$ cat src/rtl/ad1xx_loader.sv
// Framed byte-stream program loader: parses addr/len header, writes payload to RAM,
// validates an XOR checksum and releases the CPU reset only on a good frame.
module ad1xx_loader #(
  parameter int MEM_BYTES = 4096,
  parameter int ADDR_W    = 12
) (
  input  logic              clk,
  input  logic              rst_n,
  input  logic [7:0]        in_data,
  input  logic              in_valid,
  output logic              in_ready,
  input  logic              restart,
  output logic              mem_we,
  output logic [ADDR_W-1:0] mem_addr,
  output logic [7:0]        mem_wdata,
  output logic              cpu_rst_n,
  output logic              done,
  output logic              error
);

  typedef enum logic [2:0] {S_ADDR, S_LEN, S_DATA, S_CSUM, S_DONE, S_ERR} state_e;

  state_e state_q, state_d;
  logic [31:0] addr_q, addr_d, len_q, len_d, cnt_q, cnt_d;
  logic [7:0]  xor_q, xor_d;
  logic              in_ready_q, in_ready_d, mem_we_q, mem_we_d;
  logic [ADDR_W-1:0] mem_addr_q, mem_addr_d;
  logic [7:0]        mem_wdata_q, mem_wdata_d;
  logic              cpu_rst_n_q, cpu_rst_n_d, done_q, done_d, error_q, error_d;

  logic        acc;
  logic        hdr_last;
  logic [31:0] len_full;
  logic [32:0] end_addr;
  logic        range_bad;

  assign acc      = in_valid && in_ready_q;
  assign hdr_last = (cnt_q[1:0] == 2'd3);
  // Length as it will look once the 4th header byte lands; used for the same-cycle range check.
  assign len_full  = {in_data, len_q[23:0]};
  assign end_addr  = {1'b0, addr_q} + {1'b0, len_full};
  assign range_bad = end_addr > 33'(MEM_BYTES);

  always_ff @(posedge clk or negedge rst_n) begin
    if (!rst_n) state_q <= S_ADDR;
    else        state_q <= state_d;
  end

  always_comb begin
    state_d = state_q;
    case (state_q)
      S_ADDR: if (acc && hdr_last) state_d = S_LEN;
      S_LEN:  if (acc && hdr_last)
                state_d = range_bad ? S_ERR : ((len_full == 32'd0) ? S_CSUM : S_DATA);
      S_DATA: if (acc && (cnt_q == len_q - 32'd1)) state_d = S_CSUM;
      S_CSUM: if (acc) state_d = (in_data == xor_q) ? S_DONE : S_ERR;
      S_DONE, S_ERR: if (restart) state_d = S_ADDR;
      default: state_d = S_ADDR;
    endcase
  end

  always_comb begin
    addr_d      = addr_q;
    len_d       = len_q;
    cnt_d       = cnt_q;
    xor_d       = acc ? (xor_q ^ in_data) : xor_q;
    mem_we_d    = 1'b0;
    mem_addr_d  = mem_addr_q;
    mem_wdata_d = mem_wdata_q;
    case (state_q)
      S_ADDR: if (acc) begin
        addr_d[{cnt_q[1:0], 3'b000} +: 8] = in_data;
        cnt_d = hdr_last ? 32'd0 : cnt_q + 32'd1;
      end
      S_LEN: if (acc) begin
        len_d[{cnt_q[1:0], 3'b000} +: 8] = in_data;
        cnt_d = hdr_last ? 32'd0 : cnt_q + 32'd1;
      end
      S_DATA: if (acc) begin
        mem_we_d    = 1'b1;
        mem_addr_d  = ADDR_W'(addr_q + cnt_q);
        mem_wdata_d = in_data;
        cnt_d       = cnt_q + 32'd1;
      end
      S_DONE, S_ERR: if (restart) begin
        addr_d = '0;
        len_d  = '0;
        cnt_d  = '0;
        xor_d  = '0;
      end
      default: ;
    endcase
    in_ready_d  = state_d inside {S_ADDR, S_LEN, S_DATA, S_CSUM};
    done_d      = (state_d == S_DONE);
    cpu_rst_n_d = (state_d == S_DONE);
    error_d     = (state_d == S_ERR);
  end

  always_ff @(posedge clk or negedge rst_n) begin
    if (!rst_n) begin
      addr_q      <= '0;
      len_q       <= '0;
      cnt_q       <= '0;
      xor_q       <= '0;
      in_ready_q  <= 1'b0;
      mem_we_q    <= 1'b0;
      mem_addr_q  <= '0;
      mem_wdata_q <= '0;
      cpu_rst_n_q <= 1'b0;
      done_q      <= 1'b0;
      error_q     <= 1'b0;
    end else begin
      addr_q      <= addr_d;
      len_q       <= len_d;
      cnt_q       <= cnt_d;
      xor_q       <= xor_d;
      in_ready_q  <= in_ready_d;
      mem_we_q    <= mem_we_d;
      mem_addr_q  <= mem_addr_d;
      mem_wdata_q <= mem_wdata_d;
      cpu_rst_n_q <= cpu_rst_n_d;
      done_q      <= done_d;
      error_q     <= error_d;
    end
  end

  assign in_ready  = in_ready_q;
  assign mem_we    = mem_we_q;
  assign mem_addr  = mem_addr_q;
  assign mem_wdata = mem_wdata_q;
  assign cpu_rst_n = cpu_rst_n_q;
  assign done      = done_q;
  assign error     = error_q;

endmodule
$ cat config.mk
export PLATFORM = ihp-sg13g2
export DESIGN_NAME = ad1xx_loader
export DESIGN_NICKNAME = d
export VERILOG_FILES = /design/src/rtl/ad1xx_loader.sv
export SDC_FILE = /design/constraint.sdc
export NUM_CORES = 1
export LEC_CHECK = 0
export BUFFER_PORTS_ARGS = -buffer_cell sg13g2_buf_2
export CAP_MARGIN = 40
export CORE_ASPECT_RATIO = 2
export CORE_MARGIN = 30
export CORE_UTILIZATION = 30
export DETAILED_ROUTE_END_ITERATION = 7
export HOLD_SLACK_MARGIN = 0.12
export PLACE_DENSITY = 0.53
export SLEW_MARGIN = 20
export SYNTH_ARGS = -nofsm -noshare
export SYNTH_HDL_FRONTEND = slang
export SYNTH_SLANG_ARGS = --single-unit
$ cat constraint.sdc
create_clock -name clk -period 2.6 [get_ports clk]
set_input_delay 0.13 -clock clk [delete_from_list [all_inputs] [get_ports clk]]
set_output_delay 0.13 -clock clk [all_outputs]
set_load 0.05 [all_outputs]
Yosys cells after proc, flatten, opt, wreduce, memory -nomap -nowiden
Index checks and enable logic that the tools add are counted.
{ "totals": {"reg_bits": 131, "latch_bits": 0, "ramBits": 0, "rom_bits": 0, "in_bits": 12, "output_inout_bits": 25, "n_memories": 0} }
{ "op_classes": {"addsub": 5, "n_mul": 0, "n_div": 0, "order_cmp": 1, "n_eq_ne": 18, "n_shift": 2, "mux": 25, "bitwise": 1, "reduce_logical": 16} }
{ "ops": {"columns": ["cell", "n"], "rows": [
  ["$mux 32", 6],
  ["$pmux 32 s2", 2],
  ["$pmux 32 s3", 1],
  ["$bwmux 32", 2],
  ["$add 32x32->33", 1],
  ["$gt 33x13->1 const B", 1],
  ["$add 32x1->32 const B", 1],
  ["$eq 32x32->1", 1],
  ["$logic_not 32->1", 1],
  ["$shift 8x7->32 const A", 1],
  ["$shiftx 8x7->32", 1],
  ["$sub 32x1->32 const B", 1],
  ["$mux 8", 3],
  ["$mux 3", 6],
  ["$pmux 3 s5", 1],
  ["$add 12x12->12", 1],
  ["$eq 3x2->1 const B", 4],
  ["$eq 3x3->1 const B", 4],
  ["$eq 8x8->1", 1],
  ["$ne 2x2->1 const B", 4],
  ["$xor 8x8->8", 1],
  ["$neg 5->7", 1],
  ["$eq 3x1->1 const B", 2],
  ["$logic_not 3->1", 2],
  ["other kinds (11)", 19]
]} }

Longest topological paths before layout
Gate-level depths: netlist (run 1).
{ "logic_depth": {"ltp_word": 7, "mapped_depth": 16, "mapped_depth_nobuf": 12} }

Least setup slack after synthesis (run 1)
No wires, ideal clock.
{ "synth_timing": {"path_type": "register to register", "from": "reg len_q[16]", "to": "reg in_ready_q (netlist: in_ready)", "arrival_time_ns": 2.085, "required_time_ns": 2.483, "slack_ns": 0.397, "path_stages_with_launch": 16, "path_buffers": 3, "period_less_slack_ns": 2.203, "cell_sequence": "dfrbpq_1 buf_8 or2_1 a221oi_1 nor4_1 or3_1 buf_4 or3_1 a21o_2 a221oi_1 buf_2 nor4_1 or4_1 or4_1 a221oi_1 and2_1"} }
{ "synth_via": {"elab_chain_len": 7, "word_cells_on_any_way": 16} }
{ "synth_lines": {"columns": ["item", "line_no", "text"], "rows": [
  ["from (decl)", "24", "logic [31:0] addr_q, addr_d, len_q, len_d, cnt_q, cnt_d;"],
  ["from (signal assigned)", "114", "len_q <= len_d;"],
  ["$add 32x32->33 (tied with other cells)", "41", "assign end_addr = {1'b0, addr_q} + {1'b0, len_full};"],
  ["$gt 33x13->1 (tied with other cells)", "42", "assign range_bad = end_addr > 33'(MEM_BYTES);"],
  ["$mux 3 or $logic_and 1x1->1 (tied branches)", "54, 55", null],
  ["$mux 3 (on tied branches)", "53, 55", null],
  ["$pmux 3 s5 (*)", "51", "case (state_q)"],
  ["$eq 3x1->1 (tied with other cells)", "93", "in_ready_d = state_d inside {S_ADDR, S_LEN, S_DATA, S_CSUM};"],
  ["$reduce_bool 4->1 (*)", "93", null],
  ["named net in_ready_d", "26", "logic in_ready_q, in_ready_d, mem_we_q, mem_we_d;"],
  ["to (signal assigned)", "117", "in_ready_q <= in_ready_d;"],
  ["to (decl)", "26", null]
]} }
Mark *: on every way through the listed nets, which the timed path passes. The rest lies on a longest branch.
A chain may end at the register's enable or synchronous reset.

Final worst setup path (run 1)
{ "layout_timing": {"from": "reg addr_q[19]", "to": "reg in_ready_q (netlist: in_ready)"} }
{ "layout_via": {"elab_chain_len": 7, "word_cells_on_any_way": 10} }
{ "layout_lines": {"columns": ["item", "line_no", "text"], "rows": [
  ["from (decl)", "24", null],
  ["from (signal assigned)", "113", "addr_q <= addr_d;"],
  ["$add 32x32->33 (*)", "41", null],
  ["$gt 33x13->1 (*)", "42", null],
  ["$mux 3 (*)", "54", "state_d = range_bad ? S_ERR : ((len_full == 32'd0) ? S_CSUM : S_DATA);"],
  ["$mux 3 (*)", "53", "S_LEN: if (acc && hdr_last)"],
  ["$pmux 3 s5 (*)", "51", null],
  ["$eq 3x1->1 (tied with other cells)", "93", null],
  ["$reduce_bool 4->1 (*)", "93", null],
  ["named net in_ready_d", "26", null]
]} }
Marks and branches as above.

==> key figures, run 1 <==
Setup path
  – Critical path type: register to register
  – Worst reg2reg path depth: 16
  – Worst setup EP type: register
  – Startpoint types: register
  – CP max FO: 5
  – Critical R2R Capture: in_ready
  – WP data arrival: 2640 ps
  – Reg-to-reg setup timing slack: 130 ps
  – Worst Setup SP: addr_q[19]
  – Crit path required time: 2770 ps
  – R2R Path Start: addr_q[19]

Timing
  – Max Fclk: 0.405 GHz
  – Clk_skew: 9.06 ps
  – Slew Limit Fails: 0
  – Final period util: 95.0%
  – Final Hold Viols: 0
  – RSZ-0062 raised after global routing: true
  – Relative slew margins: 75.3%
  – Setup violators final: 0
  – Max-fanout violation count: 1
  – Final min period: 2470 ps
  – Slew @ Worst Pin: 619 ps

Pwr
  – Static Leak: 2520 nW
  – Seq pwr share: 33.2%
  – P_sw: 3.87 mW
  – Internal Power: 7.74 mW
  – PD cells: 556 mW/mm²
  – Switch share: 33.3%
  – Peak supply drop: 0.0120 V
  – Combinational power share: 35.3%
  – Clock share of power: 31.5%

Final layout
  – Area grow syn2layout: 15.4%
  – Post-layout util: 35.1%
  – Commonest non-fill, non-tap cell in the layout: nand2_1
  – Nets: 1471
  – Commonest non-fill, non-tap cells in the layout: 169 x nand2_1, 155 x o21ai_1, 151 x buf_1
  – Ant diodes: 0
  – Share of layout cells above drive strength 1: 10.1%
  – Fin area: 0.0209 mm²

Drt
  – Iter 0 DRT Violations: 717
  – DRT antenna net count: 0
  – Via count: 10016
  – Vias per cell: 6.86
  – Post-Route WL: 47000 µm
  – DRC viols: 0
  – Drt wl/cell: 32.2 µm
  – DR pass1 iterations: 5

Hold path
  – Worst Hold Path EP: mem_wdata[3]
  – Worst Hold Depth: 3
  – Worst Min Path Start: in_data[3]
  – Min-delay worst type: input port to register

Logic synthesis
  – Area fraction of the dominant cell type after synthesis: 35.4%
  – Syn. warnings: 1
  – Register area share after synthesis: 35.4%
  – Synth area leader: dfrbpq_1
  – Register bit total from synthesis: 131
  – Post-synth cell types: 34
  – Syn Area/Cell: 13.6 µm²
  – Synthesized area: 0.0181 mm²
  – Mapped Nets: 1344
  – Cells after Synth: 1332
  – Synth area leaders: dfrbpq_1 35%, o21ai_1 7.8%, nand2_1 6.8%

Global routing
  – GRT Overall Usage: 6.57%
  – Largest net degree at the start of global routing: 17
  – Global-route wire length before repair: 69200 µm
  – Gr ovfl total: 0
  – Vias in the first global route: 9151
  – Initial antenna violation count: 0

Place
  – Post-detail-place hpwl: 38200 µm
  – Number of I/O port buffers: 36
  – Final Wtd Congestion: 0.517
  – Area post-placement: 0.0183 mm²

Floorplanning
  – I/O Pins: 37
  – Row cnt: 91
  – Well Taps: 0
  – Die H: 408 µm
  – Initial Utilization: 30.4%
  – CORE AREA: 0.0596 mm²
  – Die W: 234 µm
  – Die ar.: 0.0953 mm²

Clocking
  – Clk sinks: 131
  – CTS tree: done
  – H-tree depth: 5
  – CTS Root Buffer Type: buf_16
  – Clock transition at path regs: 20 ps
  – Clock latency on the worst-skew pair: 300 ps
  – Clock tree buffer depth: 3
  – Total CTS buffers: 49

Flow run
  – Max_cap viols: 0

Outcome
  – Failing checks: fanout limit
  – Status: finished with violations
cells by family (layout without fill, tap and decap cells):
| logic type | after synthesis | in the layout | share of synthesized area, % |
|---|---|---|---|
| XOR/XNOR | 125 | 125 | 10.0 |
| flip-flops | 131 | 131 | 35.4 |
| AND/OR/NAND/NOR | 567 | 567 | 27.3 |
| buffers and inverters | 183 | 311 | 8.39 |
| multiplexers | 18 | 18 | 1.80 |
| AO/OA/AOI/OAI | 308 | 308 | 17.1 |
through the flow:
step	instances	hold WS, ps	setup WS [ps]	power (mW)	TNS [ps]
global placement	1382	273	-1.50	7.74	-1.50
CTS	1439	183	12.4	11.5	0
floorplan	1332	227	397	6.77	0
global route	1460	188	-75.5	12.2	-217
finish	1460	215	130	11.6	0
detailed placement	1382	275	-45.0	7.77	-45.0
power by group through the flow:
stage               registers [mW]  clock network (mW)  logic (mW)
floorplan                     3.62                   0        3.16
global placement              3.84                   0        3.90
detailed placement            3.85                   0        3.92
CTS                           3.84                3.69        3.96
global route                  3.90                3.80        4.53
finish                        3.85                3.66        4.10
worst max-delay path by stage:
stage	end	slack [ps]	depth (start not counted)
6_report	in_ready	130	16
5_1_grt	state_q[2]	-80	18
4_1_cts	in_ready	10	14
3_5_place_dp	state_q[0]	-50	14
3_3_place_gp	state_q[0]	-1	14
2_1_floorplan	in_ready	400	15
synthesized netlist by cell type (all sizes together):
library cell	instances
a21o	25
a21oi	72
a221oi	26
a22oi	30
and2	31
and3	7
and4	7
buf	139
dfrbpq	131
inv	44
mux2	18
nand2	171
nand2b	17
nand3	35
nand3b	13
nand4	20
nor2	133
nor2b	17
nor3	43
nor4	33
o21ai	155
or2	20
or3	12
or4	8
xnor2	64
xor2	61
area by class of cell:
class	instances	area, µm²
Clock inverter	3	16.3
Fill cell	3953	38700
Sequential cell	131	6440
Clock buffer	49	2220
Timing Repair Buffer	215	1740
Inverter	44	240
Multi-Input combinational cell	1018	10300
per-layer routing:
layer	share of wire [%]	wire length [µm]	GRT usage, %	vias to the layer above
Metal5	0.066	31	0	-
Metal4	11	5050	1.32	10
Metal1	-	-	-	4902
Metal3	31	14500	7.16	478
Metal2	58	27400	19.3	4626
sequential cells by signal, indices dropped and copies added (netlist names):
register   count
addr_q        32
cnt_q         32
len_q         32
mem_addr      12
mem_wdata      8
xor_q          8
state_q        3
done           1
error          1
in_ready       1
mem_we         1
worst max-delay path, stage by stage, from the launching register on:
cell and delay (ps):
dfrbpq_1 210, xnor2_1 110, buf_2 110, nor4_2 200, and2_1 150, and4_2 190, a21o_1 130, a21o_2 80
a221oi_1 70, buf_2 110, buf_1 80, nor3_1 180, nor4_2 100, or4_1 240, a221oi_1 180, buf_2 130
and2_1 90
what timing repair did:
item / in CTS / in global routing
hold buffers: 3 / 0
endpoints found under the hold margin: 3 / 0
setup buffers: 2 / 21
gates resized for setup: 4 / 33
pin swaps: 1 / 26
endpoints found under the setup margin: 5 / 6
Power figures use the tool's default switching activity.
==> run 2: changes to the inputs <==
--- a/config.mk
+++ b/config.mk
@@ -7,7 +7,6 @@
 export LEC_CHECK = 0
 export BUFFER_PORTS_ARGS = -buffer_cell sg13g2_buf_2
 export CAP_MARGIN = 40
-export CORE_ASPECT_RATIO = 2
 export CORE_MARGIN = 30
 export CORE_UTILIZATION = 30
 export DETAILED_ROUTE_END_ITERATION = 7
==> constraint.sdc (replaced) <==
create_clock -name clk -period 2.49 [get_ports clk]
set_input_delay 0.1245 -clock clk [delete_from_list [all_inputs] [get_ports clk]]
set_output_delay 0.1245 -clock clk [all_outputs]
set_load 0.05 [all_outputs]
==> run 2 against run 1 <==
Against the previous run: largest power group unchanged; the flow still finishes with violations (fanout limit); combinational power is essentially flat; non-clock buffer count down 12; sequential cell count unchanged.
==> key figures, run 2 (synthesis gave the netlist of run 1 again) <==
Outcome
  – Status: finished with violations
  – Failing checks: fanout limit

Timing
  – Final min period: 2430 ps
  – Final Hold Viols: 0
  – WHS: 149 ps
  – Setup ws final: 63.9 ps
  – Max-fanout violation count: 1
  – Slew Limit Fails: 0
  – Slew @ Worst Pin: 505 ps
  – Setup TNS: 0 ps
  – Clk_skew: 6.36 ps
  – Final period util: 97.4%
  – RSZ-0062 raised after global routing: true
  – Setup violators final: 0
  – Relative slew margins: 79.9%
  – Max Fclk: 0.412 GHz

Drt
  – Via count: 9327
  – WL Metal2: 20200 µm
  – DR pass1 iterations: 5
  – Post-Route WL: 40300 µm
  – DRC viols: 0
  – Iter 0 DRT Violations: 419
  – Wire length on Metal3: 19100 µm
  – Metal4 WL post-DR: 884 µm
  – DRT antenna net count: 0
  – Vias per cell: 6.44
  – Drt wl/cell: 27.8 µm

Setup path
  – WP data arrival: 2670 ps
  – Crit-path cells: and2_2 > a221oi_1 > nor4_1 > or3_2 > or3_1 > a21o_2 > a221oi_1 > buf_2 > nor4_1 > or4_1 > or4_1 > a221oi_1 > and2_1
  – Crit path required time: 2740 ps
  – Critical path type: register to register
  – Startpoint types: register
  – Slowest cell delay on critical path: 250 ps
  – Worst setup EP type: register
  – Worst path slowest cell: or3_2
  – CP dominant cell by count: a221oi_1
  – CP max FO: 6

Final layout
  – Commonest non-fill, non-tap cell in the layout: nand2_1
  – Commonest non-fill, non-tap cells in the layout: 168 x nand2_1, 155 x o21ai_1, 144 x buf_1
  – Area grow syn2layout: 10.8%
  – Ant diodes: 0
  – Layout fillers: 3948
  – Share of layout cells above drive strength 1: 9.94%
  – Fin area: 0.0201 mm²
  – Nets: 1459
  – Biggest regs: addr_q (32), cnt_q (32), len_q (32)

Pwr
  – Peak supply drop: 0.00882 V
  – Static Leak: 2550 nW
  – PD cells: 539 mW/mm²

Clocking
  – Clock transition at path regs: 20 ps
  – H-tree depth: 5
  – Total CTS buffers: 49
  – CTS Root Buffer Type: buf_8
  – Clock tree buffer depth: 3
  – CTS tree: done
  – Clk sinks: 131
  – Clock latency on the worst-skew pair: 370 ps

Floorplanning
  – Well Taps: 0
  – I/O Pins: 37
  – Initial Utilization: 30.5%
  – Row cnt: 64
  – Die ar.: 0.0935 mm²
  – Die H: 306 µm
  – CORE AREA: 0.0593 mm²
  – Die W: 306 µm

Flow run
  – Max_cap viols: 0

Global routing
  – Initial antenna violation count: 0
  – Largest net degree at the start of global routing: 17
  – Vias in the first global route: 9423
  – Global-route wire length before repair: 62100 µm
  – Gr ovfl total: 0
  – GRT Overall Usage: 5.59%

Place
  – Number of I/O port buffers: 36
  – Post-detail-place hpwl: 31900 µm
  – Final Wtd Congestion: 0.493
  – Area post-placement: 0.0182 mm²
  – Pre-CTS setup slack: -14.3 ps

Hold path
  – Min-delay worst type: input port to register
run 2: path summary, 6_finish.rpt:
kind	start	end	slack [ps]	cells after the start
max in group asynchronous	rst_n	addr_q[3]	1390	5
min	in_data[7]	addr_q[7]	150	3
min in group asynchronous	rst_n	mem_wdata[7]	350	2
min reg2reg	mem_addr[4]	mem_addr[4]	280	2
max reg2reg	len_q[15]	in_ready	60	13
max	len_q[15]	in_ready	60	13
run 2: final cells by class:
class	instances	area (µm²)	area share, %
multi-input cells	1018	10300	51.1
flip-flops and latches	131	6440	32.1
repair buffers	203	1630	8.12
clock buffers	49	1500	7.49
inverters	44	240	1.19
clock inverters	3	16.3	0.0813
run 2: timing repair:
| action | 4_1_cts | 5_1_grt |
|---|---|---|
| pin swaps | 2 | 25 |
| hold buffers | 3 | 0 |
| endpoints found under the hold margin | 7 | 0 |
| endpoints found under the setup margin | 1 | 6 |
| setup buffers | 2 | 18 |
| resized for setup | 0 | 38 |
run 2: metal layers:
metal / vias up / share of wire (%) / track usage [%]
Metal4: 0 / 2.2 / 0.0639
Metal3: 139 / 48 / 9.71
Metal1: 4878 / - / -
Metal5: - / 0 / 0
Metal2: 4310 / 50 / 12.9
run 2: worst max-delay path, delay by kind of cell, from the launching register on:
| kind | cells | cell delay (ps) |
|---|---|---|
| and+or+nand+nor | 8 | 1240 |
| AOI/OAI and AO/OA | 4 | 720 |
| DFF | 1 | 230 |
| buffers and inverters | 1 | 120 |
run 2: power by group:
part           total, mW  switching, mW  internal (mW)
Combinational       4.09           2.49           1.60
Clock               2.69          0.784           1.90
Sequential          4.04          0.425           3.62
Total               10.8           3.70           7.12
run 2: metrics by stage:
stage / utilization, % / cells / total power [mW]
after floorplan: - / 1332 / 7.07
after global placement: 30.7 / 1373 / 7.96
after detailed placement: 30.7 / 1373 / 7.99
after CTS: 33.4 / 1430 / 10.7
after global routing: 33.8 / 1448 / 11.5
final: 33.8 / 1448 / 10.8
